===== config.mk =====
export PLATFORM = asap7
export DESIGN_NAME = top
export DESIGN_NICKNAME = d
export VERILOG_FILES = /design/src/rtl/fifo_pkg.sv /design/src/rtl/fifo_mem.sv /design/src/rtl/top.sv
export SDC_FILE = /design/constraint.sdc
export NUM_CORES = 1
export LEC_CHECK = 0
export ABC_CLOCK_PERIOD_IN_PS = 511
export CORE_AREA = 1.2 1.2 20.9 40.7
export CORNER = BC
export DETAILED_ROUTE_END_ITERATION = 10
export DIE_AREA = 0 0 22.1 41.9
export DONT_BUFFER_PORTS = 1
export PLACE_DENSITY = 0.68
export SETUP_SLACK_MARGIN = 30.0
export SLEW_MARGIN = 5
export SYNTH_ARGS = -nofsm -noshare
export SYNTH_HDL_FRONTEND = slang
export SYNTH_HIERARCHICAL = 1
export SYNTH_MINIMUM_KEEP_SIZE = 0
export SYNTH_SLANG_ARGS = --single-unit

===== constraint.sdc =====
# times in ps, capacitances in fF
create_clock -name clk -period 511 [get_ports clk]
set_input_delay 25.55 -clock clk [delete_from_list [all_inputs] [get_ports clk]]
set_output_delay 25.55 -clock clk [all_outputs]
set_load 3 [all_outputs]

===== src/rtl/fifo_pkg.sv =====
// Shared defaults and types for the synchronous FIFO block.
package fifo_pkg;

    localparam int FIFO_DATA_WIDTH = 32;
    localparam int FIFO_DEPTH      = 16;

    typedef logic [FIFO_DATA_WIDTH-1:0] word_t;

endpackage


===== src/rtl/fifo_mem.sv =====
// DEPTH x DATA_WIDTH storage: synchronous write port, registered read port.
module fifo_mem #(
    parameter int DATA_WIDTH = 32,
    parameter int DEPTH      = 16,
    parameter int ADDR_WIDTH = $clog2(DEPTH)
) (
    input  logic                  clk,
    input  logic                  rst,
    input  logic                  we,
    input  logic [ADDR_WIDTH-1:0] waddr,
    input  logic [DATA_WIDTH-1:0] wdata,
    input  logic                  re,
    input  logic [ADDR_WIDTH-1:0] raddr,
    output logic [DATA_WIDTH-1:0] rdata
);

    logic [DATA_WIDTH-1:0] mem_q [DEPTH];
    logic [DATA_WIDTH-1:0] rdata_q;

    // Storage is deliberately left out of reset so it can map to RAM.
    always_ff @(posedge clk) begin
        if (we) begin
            mem_q[waddr] <= wdata;
        end
    end

    // A same-address read and write returns the old word, which is the
    // oldest entry when a full FIFO reads and writes together.
    always_ff @(posedge clk) begin
        if (rst) begin
            rdata_q <= '0;
        end else if (re) begin
            rdata_q <= mem_q[raddr];
        end
    end

    assign rdata = rdata_q;

endmodule


===== src/rtl/top.sv =====
// Single-clock FIFO: pointer/flag control around one fifo_mem instance.
module top
    import fifo_pkg::*;
#(
    parameter int DATA_WIDTH = FIFO_DATA_WIDTH,
    parameter int DEPTH      = FIFO_DEPTH
) (
    input  logic                  clk,
    input  logic                  rst,
    input  logic                  wr_en,
    input  logic                  rd_en,
    input  logic [DATA_WIDTH-1:0] data_in,
    output logic [DATA_WIDTH-1:0] data_out,
    output logic                  full,
    output logic                  empty
);

    localparam int ADDR_WIDTH = $clog2(DEPTH);
    localparam logic [ADDR_WIDTH:0] PTR_ONE = 1;

    logic [ADDR_WIDTH:0] wptr_q, wptr_d;
    logic [ADDR_WIDTH:0] rptr_q, rptr_d;
    logic                wr_acc;
    logic                rd_acc;

    // Extra pointer MSB separates the full case from the empty case.
    assign empty = (wptr_q == rptr_q);
    assign full  = (wptr_q[ADDR_WIDTH] != rptr_q[ADDR_WIDTH]) &&
                   (wptr_q[ADDR_WIDTH-1:0] == rptr_q[ADDR_WIDTH-1:0]);

    always_comb begin
        rd_acc = rd_en && !empty;
        wr_acc = wr_en && (!full || rd_acc);
        wptr_d = wptr_q;
        rptr_d = rptr_q;
        if (wr_acc) begin
            wptr_d = wptr_q + PTR_ONE;
        end
        if (rd_acc) begin
            rptr_d = rptr_q + PTR_ONE;
        end
    end

    always_ff @(posedge clk) begin
        if (rst) begin
            wptr_q <= '0;
            rptr_q <= '0;
        end else begin
            wptr_q <= wptr_d;
            rptr_q <= rptr_d;
        end
    end

    fifo_mem #(
        .DATA_WIDTH (DATA_WIDTH),
        .DEPTH      (DEPTH),
        .ADDR_WIDTH (ADDR_WIDTH)
    ) u_mem (
        .clk   (clk),
        .rst   (rst),
        .we    (wr_acc && !rst),
        .waddr (wptr_q[ADDR_WIDTH-1:0]),
        .wdata (data_in),
        .re    (rd_acc),
        .raddr (rptr_q[ADDR_WIDTH-1:0]),
        .rdata (data_out)
    );

endmodule


===== asap7_excerpts/config.mk =====
# From asap7/config.mk (excerpt)
# The design's config.mk overrides what is set with ?=.
export DONT_USE_CELLS          = *x1p*_ASAP7* *xp*_ASAP7*
export DONT_USE_CELLS          += SDF* ICG*
export PLACE_DENSITY ?= 0.60
export MIN_ROUTING_LAYER       ?= M2
export MIN_CLK_ROUTING_LAYER   ?= M4
export MAX_ROUTING_LAYER       ?= M7

===== asap7_excerpts/tech.lef =====
# From asap7/lef/asap7_tech_1x_201209.lef (excerpt)
LAYER M1
  TYPE ROUTING ;
  DIRECTION VERTICAL ;
  PITCH 0.036 ;
  WIDTH 0.018 ;
END M1
LAYER M2
  TYPE ROUTING ;
  DIRECTION HORIZONTAL ;
  WIDTH 0.018 ;
  PITCH 0.045 0.036 ;
END M2
LAYER M3
  TYPE ROUTING ;
  DIRECTION VERTICAL ;
  PITCH 0.036 ;
  WIDTH 0.018 ;
END M3
LAYER M4
  TYPE ROUTING ;
  DIRECTION HORIZONTAL ;
  PITCH 0.048 ;
  WIDTH 0.024 ;
END M4
LAYER M5
  TYPE ROUTING ;
  DIRECTION VERTICAL ;
  PITCH 0.048 ;
  WIDTH 0.024 ;
END M5
LAYER M6
  TYPE ROUTING ;
  DIRECTION HORIZONTAL ;
  PITCH 0.064 ;
  WIDTH 0.032 ;
END M6
LAYER M7
  TYPE ROUTING ;
  DIRECTION VERTICAL ;
  PITCH 0.064 ;
  WIDTH 0.032 ;
  TYPE ROUTING ;
  DIRECTION VERTICAL ;
END M7
# From asap7/lef/asap7sc7p5t_28_R_1x_220121a.lef (excerpt)
SITE asap7sc7p5t
  CLASS CORE ;
  SIZE 0.054 BY 0.270 ;
END asap7sc7p5t

===== asap7_excerpts/setRC.tcl =====
# From asap7/setRC.tcl (excerpt)
# Resistance in kohm and capacitance in fF, per um of wire. Final timing uses extracted values instead.
set_layer_rc -layer M2 -resistance 4.62311E-02 -capacitance 1.84542E-01
set_layer_rc -layer M3 -resistance 3.63251E-02 -capacitance 1.53955E-01
set_layer_rc -layer M4 -resistance 2.03083E-02 -capacitance 1.89434E-01
set_layer_rc -layer M5 -resistance 1.93005E-02 -capacitance 1.71593E-01
set_layer_rc -layer M6 -resistance 1.18619E-02 -capacitance 1.76146E-01
set_layer_rc -layer M7 -resistance 1.25311E-02 -capacitance 1.47030E-01
set_wire_rc -signal -resistance 3.23151E-02 -capacitance 1.73323E-01
set_wire_rc -clock -resistance 5.13971E-02 -capacitance 1.44549E-01

===== asap7_excerpts/cells.lib =====
/* An excerpt, not the whole library; the values are those that the flow read. It holds, for a
   selection of cell families, the type with the most total area after synthesis of the first run.
   It also covers part of the worst setup path after synthesis of the first run. Some of that path's
   arcs have their delay table, with only the index points near the path's slews and loads. Of an
   arc's conditions, only those that set its delay on the path are kept. Further tables are
   examples, with their first few index points only. All files have the units and conditions of the
   first. Other cells, attributes and tables are omitted. */
/* asap7/lib/NLDM/asap7sc7p5t_AO_RVT_FF_nldm_211120.lib.gz */
library (asap7sc7p5t_AO_RVT_FF_nldm_211120) {
  delay_model : table_lookup;
  capacitive_load_unit (1,ff);
  leakage_power_unit : "1pW";
  time_unit : "1ps";
  voltage_unit : "1V";
  nom_temperature : 0;
  nom_voltage : 0.77;
  operating_conditions (PVT_0P77V_0C) {
    process : 1;
    temperature : 0;
    voltage : 0.77;
  }
  lu_table_template (delay_template_7x7_x1) {
    variable_1 : input_net_transition;
    variable_2 : total_output_net_capacitance;
  }
  power_lut_template (power_template_7x7_x1) {
    variable_1 : input_transition_time;
    variable_2 : total_output_net_capacitance;
  }
  cell (AO21x1_ASAP7_75t_R) {
    area : 0.08748;
    leakage_power () {
      value : 82.0151;
    }
    pin (Y) {
      direction : output;
      function : "(A1 * A2) + (B)";
      timing () {
        related_pin : "B";
        timing_sense : positive_unate;
        timing_type : combinational;
        when : "(!A1 * A2)";
        cell_fall (delay_template_7x7_x1) {
          index_1 ("10, 20, 40");
          index_2 ("0.72, 1.44");
          values ( \
            "16.1007, 18.2854", \
            "18.1893, 20.3957", \
            "21.4145, 23.7052" \
          );
        }
      }
      internal_power () {
        related_pin : "B";
        when : "(!A1 * !A2)";
        rise_power (power_template_7x7_x1) {
          index_1 ("5, 10, 20");
          index_2 ("0.72, 1.44, 2.88");
          values ( \
            "0.124563, 0.130423, 0.135505", \
            "0.118582, 0.123404, 0.128664", \
            "0.11508, 0.119451, 0.125006" \
          );
        }
      }
    }
    pin (A1) {
      direction : input;
      capacitance : 0.620008;
      rise_capacitance : 0.620008;
      fall_capacitance : 0.611597;
    }
    pin (A2) {
      direction : input;
      capacitance : 0.634173;
      rise_capacitance : 0.634173;
      fall_capacitance : 0.634001;
    }
    pin (B) {
      direction : input;
      capacitance : 0.634463;
      rise_capacitance : 0.626818;
      fall_capacitance : 0.634463;
    }
  }
}
/* asap7/lib/NLDM/asap7sc7p5t_INVBUF_RVT_FF_nldm_220122.lib.gz */
library (asap7sc7p5t_INVBUF_RVT_FF_nldm_211120) {
  lu_table_template (delay_template_7x7_x1) {
    variable_1 : input_net_transition;
    variable_2 : total_output_net_capacitance;
  }
  cell (BUFx2_ASAP7_75t_R) {
    area : 0.0729;
    pin (Y) {
      direction : output;
      function : "A";
      timing () {
        related_pin : "A";
        timing_sense : positive_unate;
        timing_type : combinational;
        cell_rise (delay_template_7x7_x1) {
          index_1 ("5, 10, 20, 40");
          index_2 ("5.76, 11.52");
          values ( \
            "19.2469, 27.0069", \
            "20.7855, 28.5441", \
            "23.4934, 31.2509", \
            "27.2907, 35.1222" \
          );
        }
      }
    }
    pin (A) {
      direction : input;
      capacitance : 0.577042;
      rise_capacitance : 0.577042;
      fall_capacitance : 0.576706;
    }
  }
}
/* asap7/lib/NLDM/asap7sc7p5t_OA_RVT_FF_nldm_211120.lib.gz */
library (asap7sc7p5t_OA_RVT_FF_nldm_211120) {
  cell (OA211x2_ASAP7_75t_R) {
    area : 0.11664;
    leakage_power () {
      value : 109.87;
    }
    pin (Y) {
      direction : output;
      function : "(A1 * B * C) + (A2 * B * C)";
    }
    pin (A1) {
      direction : input;
      capacitance : 0.541166;
      rise_capacitance : 0.536639;
      fall_capacitance : 0.541166;
    }
    pin (A2) {
      direction : input;
      capacitance : 0.570419;
      rise_capacitance : 0.570067;
      fall_capacitance : 0.570419;
    }
    pin (B) {
      direction : input;
      capacitance : 0.437017;
      rise_capacitance : 0.437017;
      fall_capacitance : 0.430291;
    }
    pin (C) {
      direction : input;
      capacitance : 0.447261;
      rise_capacitance : 0.447261;
      fall_capacitance : 0.439142;
    }
  }
}
/* asap7/lib/NLDM/asap7sc7p5t_SIMPLE_RVT_FF_nldm_211120.lib.gz */
library (asap7sc7p5t_SIMPLE_RVT_FF_nldm_250407) {
  lu_table_template (delay_template_7x7) {
    variable_1 : input_net_transition;
    variable_2 : total_output_net_capacitance;
  }
  cell (AND3x1_ASAP7_75t_R) {
    area : 0.08748;
    pin (Y) {
      direction : output;
      function : "(A * B * C)";
      timing () {
        related_pin : "C";
        timing_sense : positive_unate;
        timing_type : combinational;
        cell_rise (delay_template_7x7) {
          index_1 ("5, 10, 20");
          index_2 ("0.72, 1.44, 2.88");
          values ( \
            "17.1344, 19.7394, 24.1915", \
            "17.804, 20.4043, 24.8589", \
            "19.0026, 21.6116, 26.0782" \
          );
        }
      }
    }
    pin (A) {
      direction : input;
      capacitance : 0.653322;
      rise_capacitance : 0.652422;
      fall_capacitance : 0.653322;
    }
    pin (B) {
      direction : input;
      capacitance : 0.612447;
      rise_capacitance : 0.612447;
      fall_capacitance : 0.601276;
    }
    pin (C) {
      direction : input;
      capacitance : 0.645417;
      rise_capacitance : 0.645417;
      fall_capacitance : 0.633478;
    }
  }
  cell (AND5x2_ASAP7_75t_R) {
    area : 0.2916;
    pin (Y) {
      direction : output;
      function : "(A * B * C * D * E)";
      timing () {
        related_pin : "E";
        timing_sense : positive_unate;
        timing_type : combinational;
        cell_fall (delay_template_7x7) {
          index_1 ("5, 10");
          index_2 ("5.76, 11.52");
          values ( \
            "26.6267, 33.9545", \
            "28.2885, 35.6332" \
          );
        }
      }
    }
    pin (A) {
      direction : input;
      capacitance : 1.08663;
      rise_capacitance : 1.08328;
      fall_capacitance : 1.08663;
    }
    pin (B) {
      direction : input;
      capacitance : 1.0386;
      rise_capacitance : 1.0386;
      fall_capacitance : 1.00759;
    }
    pin (C) {
      direction : input;
      capacitance : 1.07039;
      rise_capacitance : 1.07039;
      fall_capacitance : 1.03911;
    }
    pin (D) {
      direction : input;
      capacitance : 1.03709;
      rise_capacitance : 1.03709;
      fall_capacitance : 1.00225;
    }
    pin (E) {
      direction : input;
      capacitance : 1.02537;
      rise_capacitance : 1.02537;
      fall_capacitance : 0.990492;
    }
  }
  cell (NAND2x1_ASAP7_75t_R) {
    area : 0.08748;
    cell_leakage_power : 73.0228;
    leakage_power () {
      value : 73.0228;
    }
    pin (Y) {
      direction : output;
      function : "(!A) + (!B)";
    }
    pin (A) {
      direction : input;
      capacitance : 1.07898;
      rise_capacitance : 1.07898;
      fall_capacitance : 1.04531;
    }
    pin (B) {
      direction : input;
      capacitance : 1.08055;
      rise_capacitance : 1.07894;
      fall_capacitance : 1.08055;
    }
  }
  cell (NOR2x1_ASAP7_75t_R) {
    area : 0.08748;
    cell_leakage_power : 45.8729;
    leakage_power () {
      value : 45.8729;
    }
    pin (Y) {
      direction : output;
      function : "(!A * !B)";
      timing () {
        related_pin : "B";
        timing_sense : negative_unate;
        timing_type : combinational;
        cell_rise (delay_template_7x7) {
          index_1 ("10, 20, 40");
          index_2 ("2.88, 5.76");
          values ( \
            "13.2457, 20.7021", \
            "16.3684, 23.8618", \
            "20.9371, 30.0901" \
          );
        }
      }
    }
    pin (A) {
      direction : input;
      capacitance : 1.08944;
      rise_capacitance : 1.05275;
      fall_capacitance : 1.08944;
    }
    pin (B) {
      direction : input;
      capacitance : 1.10419;
      rise_capacitance : 1.10419;
      fall_capacitance : 1.10223;
    }
  }
  cell (XNOR2x2_ASAP7_75t_R) {
    area : 0.16038;
    pin (Y) {
      direction : output;
      function : "(A * B) + (!A * !B)";
      timing () {
        related_pin : "A";
        timing_sense : negative_unate;
        timing_type : combinational;
        when : "!B";
        cell_fall (delay_template_7x7) {
          index_1 ("10, 20, 40");
          index_2 ("1.44, 2.88");
          values ( \
            "25.8455, 28.4222", \
            "28.2334, 30.7988", \
            "31.4746, 34.0404" \
          );
        }
      }
    }
    pin (A) {
      direction : input;
      capacitance : 1.08224;
      rise_capacitance : 1.07583;
      fall_capacitance : 1.08224;
    }
    pin (B) {
      direction : input;
      capacitance : 1.01434;
      rise_capacitance : 1.01434;
      fall_capacitance : 0.918217;
    }
  }
}
/* asap7/lib/NLDM/asap7sc7p5t_SEQ_RVT_FF_nldm_220123.lib */
library (asap7sc7p5t_SEQ_RVT_FF_nldm_220123) {
  lu_table_template (delay_template_7x7) {
    variable_1 : input_net_transition;
    variable_2 : total_output_net_capacitance;
  }
  power_lut_template (passive_power_template_7x1) {
    variable_1 : input_transition_time;
  }
  cell (DFFHQNx1_ASAP7_75t_R) {
    area : 0.2916;
    leakage_power () {
      value : 150.698;
    }
    pin (QN) {
      direction : output;
      function : "IQN";
      timing () {
        related_pin : "CLK";
        timing_sense : non_unate;
        timing_type : rising_edge;
        cell_rise (delay_template_7x7) {
          index_1 ("5, 10");
          index_2 ("1.44, 2.88, 5.76");
          values ( \
            "37.0862, 42.5329, 51.6495", \
            "38.6193, 44.0722, 53.2093" \
          );
        }
      }
    }
    pin (CLK) {
      direction : input;
      capacitance : 0.52201;
      rise_capacitance : 0.517449;
      fall_capacitance : 0.52201;
      internal_power () {
        when : "(!D * !QN)";
        fall_power (passive_power_template_7x1) {
          index_1 ("5, 10");
          values ( \
            "0.729938, 0.724046" \
          );
        }
      }
    }
    pin (D) {
      direction : input;
      capacitance : 0.62135;
      rise_capacitance : 0.62135;
      fall_capacitance : 0.619256;
    }
    ff (IQN,IQNN) {
      clocked_on : "CLK";
      next_state : "!D";
    }
  }
}

; Use of the excerpt's cells after synthesis of the first run
[synth_cells_by_type]
columns = cell_type, count, total_area_um2
row1 = DFFHQNx1, 554, 161.546
row2 = AO21x1, 536, 46.889
row3 = NOR2x1, 519, 45.402
row4 = NAND2x1, 288, 25.194
row5 = OA211x2, 196, 22.861
row6 = BUFx2, 209, 15.236
row7 = AND3x1, 12, 1.050
row8 = XNOR2x2, 2, 0.321
row9 = AND5x2, 1, 0.292
row10 = types not in the excerpt (29), 501, 40.722
row11 = total, 2818, 359.514

; Slew, load and delay along the worst setup path after synthesis of the first run
; No wires, ideal clock.
[synth_launch]
path_kind = reg-to-reg
launch_clock_arrival_ps = 0.0
[synth_arcs]
columns = cell_type, pins, edges, input_slew_ps, fanout, output_load_fF, cell_delay_ps, t_out_ps
row1 = DFFHQNx1, CLK -> QN, rise -> rise, 0.0, 5, 4.32, 45.6, 45.6
row2 = XNOR2x2, A -> Y, rise -> fall, 34.0, 1, 0.99, 29.7, 75.3
row3 = AND5x2, E -> Y, fall -> fall, 7.9, 5, 5.54, 27.3, 102.6
row4 = AO21x2, A2 -> Y, fall -> fall, 18.2, 3, 3.88, 24.4, 127.0
row5 = NOR2x1, B -> Y, fall -> rise, 14.0, 7, 4.45, 18.6, 145.6
row6 = AND3x1, A -> Y, rise -> rise, 29.7, 4, 2.35, 27.0, 172.5
row7 = AND3x1, C -> Y, rise -> rise, 18.9, 1, 0.58, 18.4, 190.9
row8 = BUFx2, A -> Y, rise -> rise, 8.9, 10, 7.88, 23.3, 214.2
row9 = BUFx2, A -> Y, rise -> rise, 26.2, 10, 11.04, 31.8, 246.0
row10 = NOR2x1, B -> Y, rise -> fall, 35.7, 1, 0.63, 10.2, 256.2
row11 = AO21x1, B -> Y, fall -> fall, 11.5, 1, 0.62, 16.1, 272.3
[synth_path_end]
arrival_ps = 272.3
required_time_ps = 503.2
path_slack_ps = 230.9

==> impl_results.rst, run 1 <==
.. list-table::
   :header-rows: 1

   * - Metric
     - Value
   * - TritonCTS clock tree
     - built
   * - Startpoint type of the worst setup path
     - flip-flop
   * - Share of the core filled with cells
     - 0.493
   * - Internal power summed over all cells
     - between 3 and 4 mW
   * - Num Clock Sinks
     - 554
   * - Required time worst endpoint
     - ~570 ps
   * - Signed area change from the synthesized netlist to the final layout
     - 5.46%
   * - Leakage Power
     - ~250 nW
   * - Worst hold-check path type
     - in -> reg
   * - Cell chosen for the clock root
     - BUFx8
   * - Origin of the critical flop-to-flop path
     - rptr_q[1]
   * - Type of the setup path with the least slack
     - reg -> reg
   * - Synth unique cells
     - 38
   * - Die extent in y
     - 41.9 um
   * - Layout Nets
     - 2876
   * - Final count of hold timing violations
     - 0
   * - Post-Synthesis Net Count
     - roughly 2900
   * - Post-synthesis sequential area ratio
     - 0.449
   * - Critical Path Start
     - rptr_q[1]
   * - Worst min-delay path startpoint
     - data_in[12]
   * - Count of input and output buffers
     - 0
   * - Final hold slack
     - 4.71 ps
   * - Combined global-route utilization of all metal layers
     - 0.0982
   * - Clock transition time at the flip-flop clock pins of the worst setup and hold paths
     - approximately 19 ps
   * - Initial cell density of the core
     - 0.467
   * - Combinational share of power
     - 0.220
   * - Share of cells above drive strength 1
     - 0.220
   * - Post-synthesis instance total
     - ~2800
   * - Core Region
     - just under 800 sq um
   * - Post-synthesis share of cell area spent on full adders, half adders and majority gates
     - 0
   * - Compound-cell area share of the yosys netlist
     - 0.225
   * - Largest fanout on the critical path
     - roughly 120
   * - Total standard cell area after synthesis
     - around 360 sq um
   * - Clock tree buffer depth
     - 3
   * - Wire length of the first global-routing pass
     - 11.7 mm
   * - Number of antenna diodes
     - 0
   * - Floorplan die area
     - a little over 900 sq um
   * - CTS buffer count
     - 25
   * - Mapped Avg Cell Area
     - between 0.1 and 0.15 sq um
   * - Length of the first detailed-routing pass in iterations
     - 4
   * - Insertion delay to the later sink of the worst-skew pair
     - 76 ps
   * - Final Setup Violations
     - 0
   * - Post-synthesis share of cell area spent on and, or, nand and nor gates
     - 0.239
   * - Antenna Violating Nets Remaining
     - 0
   * - Number of max-cap violations
     - 0
   * - Number of setup buffers added after CTS
     - 0
   * - Routed via count
     - about 24000
   * - WL final
     - ~7.8 mm
   * - Gates resized, CTS repair
     - 0
   * - Post-synthesis async set-or-reset flop share
     - 0
   * - Max rail drop VDD
     - ~0.0034 V
   * - Period Utilization, post-route
     - 0.800
   * - Pin count of the biggest net entering global routing
     - 123
   * - Leading cell types in the layout, fill and taps excluded
     - DFFHQNx1, AO21x1, NOR2x1
   * - IO Pins
     - 70
   * - Clock network power share
     - 0.267
   * - Most frequent standard cell in the layout excluding fill and tap cells
     - DFFHQNx1
   * - Main synth FF type
     - DFFHQNx1
   * - Number of hold buffers added after cts
     - 200
   * - Mean routed wirelength per cell
     - approximately 2.5 um
   * - Fillcell total
     - between 3000 and 4000
   * - Min Clock Period, post-route
     - 409 ps
   * - Area share of xor/xnor cells in the synthesized design
     - 0.00706
   * - Detailed-placement wirelength estimate
     - 4.51 mm
   * - Worst-case headroom to the max-slew limit
     - 0.106
   * - RSZ-0062 raised after global routing
     - false
   * - Final-report max-slew violation count
     - 0
   * - Category of the worst setup path capture point
     - flip-flop
   * - Worst-margin pin slew
     - between 200 and 300 ps
   * - CP arrival
     - around 470 ps
   * - Register share of total power
     - 0.513
   * - Fin Clk Skew
     - between 8 and 9 ps
   * - Main combinational cell family by area after synthesis
     - simple AND/OR/NAND/NOR gates
   * - Vias in the first global route
     - approximately 22000
   * - Number of vias per cell
     - 7.48
   * - Global route total overflow
     - 0
   * - Highest clock rate
     - 2.45 GHz
   * - FF+latch count, synth
     - 554
   * - Width of the die
     - around 22 um
   * - Net switching power
     - ~1.2 mW
   * - H-tree level count
     - 1
   * - Warning count from the yosys run
     - 33
   * - Run status
     - completed
   * - RD Place Congestion
     - roughly 0.54
   * - # DRC
     - 0
   * - Power per standard cell area
     - approximately 11000 nW/um^2
   * - Number of rows created at floorplan
     - ~150
   * - Net Sw Frac
     - 0.275
   * - DRC violation total after the first TritonRoute iteration
     - between 500 and 600
   * - TNS Setup
     - 0 ps
logic make-up (layout without fill, tap and decap cells):
| kind of cell | after synthesis | in the layout |
|---|---|---|
| and+or+nand+nor | 961 | 961 |
| buffers and inverters | 465 | 503 |
| AOI/OAI and AO/OA | 823 | 823 |
| xor gates and xnor gates | 15 | 15 |
| DFF | 554 | 554 |
synth_stat cells (4+ instances only):
master	count	area [sq um]
DFFHQNx1	554	162
AO21x1	536	46.9
NOR2x1	519	45.4
NAND2x1	288	25.2
INVx1	220	9.62
BUFx2	209	15.2
OA211x2	196	22.9
OR4x1	56	5.72
AND2x2	54	4.72
OA21x2	40	4.08
AO33x2	28	4.08
BUFx3	21	1.84
AND3x1	12	1.05
OR3x1	12	1.05
BUFx6f	10	1.46
AOI21x1	8	0.933
OAI21x1	7	0.816
XNOR2x1	7	1.22
AND4x1	5	0.510
AO222x2	5	0.875
NAND3x1	5	0.802
XOR2x2	4	0.642
worst max-delay path, stage by stage, from the launching register on:
cell	delay [ps]
DFFHQNx1	58
INVx3	52
BUFx6f	49
AND2x2	49
AO21x1	17
AO222x2	31
OR4x1	30
NAND3x1	10
layer usage:
metal  up-vias  GRT usage  wire length [um]
M5           0     0.0135               118
M2       13000      0.216              2830
M4          91     0.0142               611
M7           -          0                 0
M6           0          0                 0
M3        1095      0.226              4190
M1        9318          -                 -
flip-flops by register name, summed over array words and instances (netlist names):
name         cells
rptr_q           5
wptr_q           5
u_mem/mem_q    512
u_mem/rdata     32
path summary, 6_finish.rpt:
check / endpoint / slack [ps] / depth (start not counted)
worst max-delay path: u_mem/rdata[23] / 102 / 7
worst min-delay path: u_mem/mem_q[8][12] / 5 / 4
worst max register to register: u_mem/rdata[23] / 102 / 7
worst min register to register: u_mem/rdata[13] / 49 / 2
area by class of cell:
cell class	instances	area, sq um	area share
multi-input cells	1799	170	0.447
repair buffers	237	18.9	0.0498
well taps	290	8.46	0.0223
clock buffers	40	10.0	0.0264
inverters	223	9.87	0.0260
flip-flops and latches	554	162	0.426
clock inverters	3	0.773	0.00204
power groups by stage:
stage               Clock, mW  Sequential, mW  Combinational, mW
global route             1.17            2.17              0.963
CTS                      1.13            2.16              0.923
global placement            0            2.22              0.844
floorplan                   0            2.20              0.804
finish                   1.12            2.16              0.924
detailed placement          0            2.22              0.851
stage by stage:
stage | power, mW | cell area [sq um] | cells | worst slack (ps)
after floorplan | 3.01 | 360 | 2818 | 231
after CTS | 4.21 | 379 | 3146 | 157
after detailed placement | 3.07 | 354 | 2903 | 154
after global placement | 3.06 | 354 | 2903 | 161
final | 4.20 | 379 | 3146 | 102
after global routing | 4.30 | 379 | 3146 | 106
Power figures use the tool's default switching activity.
==> run 2: changes to the inputs <==
ABC_AREA = 1   (was default)
ABC_CLOCK_PERIOD_IN_PS = 330   (was 511)
CORE_AREA = 1.2 1.2 22.2 43.2   (was 1.2 1.2 20.9 40.7)
DIE_AREA = 0 0 23.4 44.4   (was 0 0 22.1 41.9)
PLACE_DENSITY = 0.7   (was 0.68)
clock period = 330 ps   (was 511 ps; I/O delays follow)
==> run 2 against run 1 <==
  * Critical path depth up 4
  * Register-to-register slack worse by 64 ps
  * Cell count up 17%
  * Clock power up 57%
  * Synthesized cell count up 17%
  * Largest cell class unchanged
  * Sequential cell count unchanged
  * Worst setup slack worse by 64 ps
  * Core utilization down 0.42 points
  * Critical endpoint is now u_mem/mem_q[13][6]
  * Combinational power up 47%
==> impl_results.rst, run 2 <==
.. list-table::
   :header-rows: 1

   * - Metric
     - Value
   * - Post-Synthesis Net Count
     - between 3000 and 4000
   * - Detailed-placement wirelength estimate
     - roughly 5.8 mm
   * - Run status
     - completed
   * - WL final
     - between 8 and 9 mm
   * - RSZ-0062 raised after global routing
     - true
   * - Final-report max-slew violation count
     - 0
   * - Worst path top cell family by delay
     - simple AND/OR/NAND/NOR gates
   * - Minimum setup slack in the final design
     - around 38 ps
   * - Clock tree buffer depth
     - 3
   * - CP arrival
     - 355 ps
   * - Core Region
     - 877 sq um
   * - Global Route M2 Usage
     - 0.221
   * - Cell-by-cell trace of the critical path
     - XOR2x2 -> NOR2x1 -> NAND3x1 -> OAI21x1 -> NOR2x1 -> AND3x1 -> BUFx3 -> NAND2x2 -> BUFx6f -> NOR2x1 -> AO21x1
   * - Global route total overflow
     - 0
   * - Number of flip-flops in the largest register
     - just over 500
   * - Power per standard cell area
     - approximately 14000 nW/um^2
   * - Most frequent standard cell in the layout excluding fill and tap cells
     - DFFHQNx1
   * - CTS buffer count
     - 25
   * - Main area contributors after synthesis
     - DFFHQNx1, AO21x1, NAND2x1
   * - Startpoint type of the worst setup path
     - flip-flop
   * - Largest fanout on the critical path
     - 46
   * - Required time worst endpoint
     - ~400 ps
   * - Reg2reg path depth
     - 11
   * - Total standard cell area after synthesis
     - 407 sq um
   * - Number of antenna diodes
     - 0
   * - TritonCTS clock tree
     - built
   * - Cell occurring most often along the worst timing path
     - NOR2x1
   * - Die extent in y
     - 44.4 um
   * - Type of the setup path with the least slack
     - reg -> reg
   * - Period Utilization, post-route
     - 0.885
   * - TNS Setup
     - 0 ps
   * - M4 global-route usage
     - 0.00894
   * - Delay of the slowest critical-path stage
     - just under 50 ps
   * - Net Sw Frac
     - 0.300
   * - Mean routed wirelength per cell
     - 2.40 um
   * - Wire length of the first global-routing pass
     - about 13 mm
   * - Post-synthesis sequential area ratio
     - 0.397
   * - FF+latch count, synth
     - 554
   * - Most area-hungry cell type in the Yosys netlist
     - DFFHQNx1
   * - Min Clock Period, post-route
     - 292 ps
   * - Combinational share of power
     - 0.223
   * - Instance area after placement
     - a little over 400 sq um
   * - Combined buffer and inverter count along the critical path
     - 2
   * - Layout Nets
     - roughly 3400
   * - Mapped Avg Cell Area
     - approximately 0.12 sq um
   * - Clock network power share
     - 0.288
   * - M3 usage
     - 0.238
   * - # placed instances
     - 3448
   * - Floorplan die area
     - ~1000 sq um
   * - Number of vias per cell
     - 7.21
   * - Leading cell types in the layout, fill and taps excluded
     - DFFHQNx1, AO21x1, NAND2x1
   * - Post-synthesis async set-or-reset flop share
     - 0
   * - IO Pins
     - 70
   * - Vias in the first global route
     - ~24000
   * - Post-route cell area
     - 428 sq um
   * - Combined global-route utilization of all metal layers
     - 0.101
   * - Width of the die
     - between 20 and 25 um
   * - Max rail drop VDD
     - slightly below 0.008 V
   * - Category of the worst setup path capture point
     - flip-flop
   * - Leakage Power
     - 275 nW
   * - Pin count of the biggest net entering global routing
     - between 60 and 70
   * - Clock transition time at the flip-flop clock pins of the worst setup and hold paths
     - roughly 18 ps
   * - Warning count from the yosys run
     - 33
   * - Number of max-cap violations
     - 0
   * - Worst Setup Slack post-DPL
     - roughly 37 ps
   * - Critical path depth in cells
     - 11
   * - Cell chosen for the clock root
     - BUFx8
   * - Main synth FF type
     - DFFHQNx1
   * - # DRC
     - 0
   * - H-tree level count
     - 1
   * - Fin Clk Skew
     - between 9 and 10 ps
   * - Layer carrying the most global-route usage
     - M3
   * - Synth unique cells
     - 29
   * - Share of cells above drive strength 1
     - 0.169
   * - Num Clock Sinks
     - roughly 550
   * - Post-synthesis instance total
     - between 3000 and 4000
   * - DRC violation total after the first TritonRoute iteration
     - roughly 480
   * - Final count of hold timing violations
     - 0
   * - Leading post-synthesis cells by instance count
     - DFFHQNx1, AO21x1, NAND2x1, INVx1, NOR2x1
   * - Insertion delay to the later sink of the worst-skew pair
     - 77 ps
   * - Signed area change from the synthesized netlist to the final layout
     - 5.25%
   * - Final Setup Violations
     - 0
   * - Share of the core filled with cells
     - 0.488
   * - Largest reg by FF count
     - u_mem/mem_q
   * - Highest clock rate
     - 3.42 GHz
   * - RD Place Congestion
     - about 0.55
   * - Initial cell density of the core
     - 0.464
   * - Length of the first detailed-routing pass in iterations
     - 5
   * - Number of standard cells in the final layout excluding fillers
     - ~3700
   * - Internal power summed over all cells
     - between 4 and 5 mW
   * - Critical-path cell with the highest stage delay
     - DFFHQNx1
   * - Worst hold-check path type
     - in -> reg
   * - Count of input and output buffers
     - 0
   * - Net switching power
     - about 1.8 mW
   * - Worst-margin pin slew
     - 207 ps
   * - Antenna Violating Nets Remaining
     - 0
   * - Register share of total power
     - 0.489
   * - Routed via count
     - roughly 27000
   * - Most repeated cell in the gate-level netlist after synthesis
     - DFFHQNx1
   * - Number of rows created at floorplan
     - 155
   * - Worst-case headroom to the max-slew limit
     - 0.354
   * - Yosys top cell area share
     - 0.397
   * - Hold Path Cell Cnt
     - 5
==> run 2: cell types whose count changed after synthesis, sizes merged, moves of 115 or more <==
cell / before / now
AOI21: 8 / 281
INV: 223 / 449
OA211: 196 / 0
NAND2: 288 / 463
OA21: 40 / 173
OAI21: 7 / 122
==> run 2: cells by family (layout without fill, tap and decap cells) <==
group | count (synthesis) | after routing | share of synthesized area
AOI/OAI and AO/OA | 1105 | 1105 | 0.286
xor gates and xnor gates | 14 | 14 | 0.00555
buffers and inverters | 700 | 786 | 0.109
DFF | 554 | 554 | 0.397
and+or+nand+nor | 922 | 922 | 0.202
==> run 2: repair_timing <==
| action | in CTS | in global routing |
|---|---|---|
| setup buffers | 0 | 2 |
| hold buffers | 196 | 0 |
| setup endpoints to repair | 0 | 78 |
| resized for setup | 0 | 3 |
| hold endpoints to repair | 554 | 0 |
==> run 2: power by group through the flow <==
stage / logic, mW / clock network, mW / registers [mW]
after floorplan: 1.21 / 0 / 3.07
after global placement: 1.28 / 0 / 3.09
after detailed placement: 1.28 / 0 / 3.09
after CTS: 1.36 / 1.77 / 3.00
after global routing: 1.42 / 1.84 / 3.00
final: 1.36 / 1.76 / 2.99
==> run 2: per-stage QoR <==
step | total power, mW | hold slack, ps
CTS | 6.13 | 0.582
floorplan | 4.28 | 21.3
detailed placement | 4.37 | 17.8
global placement | 4.36 | 17.6
global route | 6.26 | 2.54
finish | 6.11 | 5.77
==> run 2: tightest hold or removal path, delay by kind of cell <==
kind	cells	cell delay, ps
compound gates	1	18
buf+inv	4	57
==> run 2: area by class of cell <==
| type | instances | area, sq um |
|---|---|---|
| flip-flops and latches | 554 | 162 |
| fillers | 4685 | 449 |
| well taps | 310 | 9.04 |
| inverters | 449 | 19.9 |
| repair buffers | 292 | 25.9 |
| clock inverters | 11 | 1.17 |
| multi-input cells | 2041 | 201 |
| clock buffers | 34 | 9.74 |
==> run 2: final timing paths <==
path,startpoint,endpoint,slack (ps)
worst min-delay path,data_in[1],u_mem/mem_q[5][1],6
worst max register to register,wptr_q[3],u_mem/mem_q[13][6],38
worst max-delay path,wptr_q[3],u_mem/mem_q[13][6],38
worst min register to register,u_mem/mem_q[10][3],u_mem/mem_q[10][3],44
==> run 2: layer usage <==
| layer | part of all wire | wire length (um) |
|---|---|---|
| M7 | 0 | 0 |
| M5 | 0.015 | 133 |
| M2 | 0.37 | 3310 |
| M6 | 0 | 0 |
| M3 | 0.55 | 4860 |
| M4 | 0.062 | 546 |
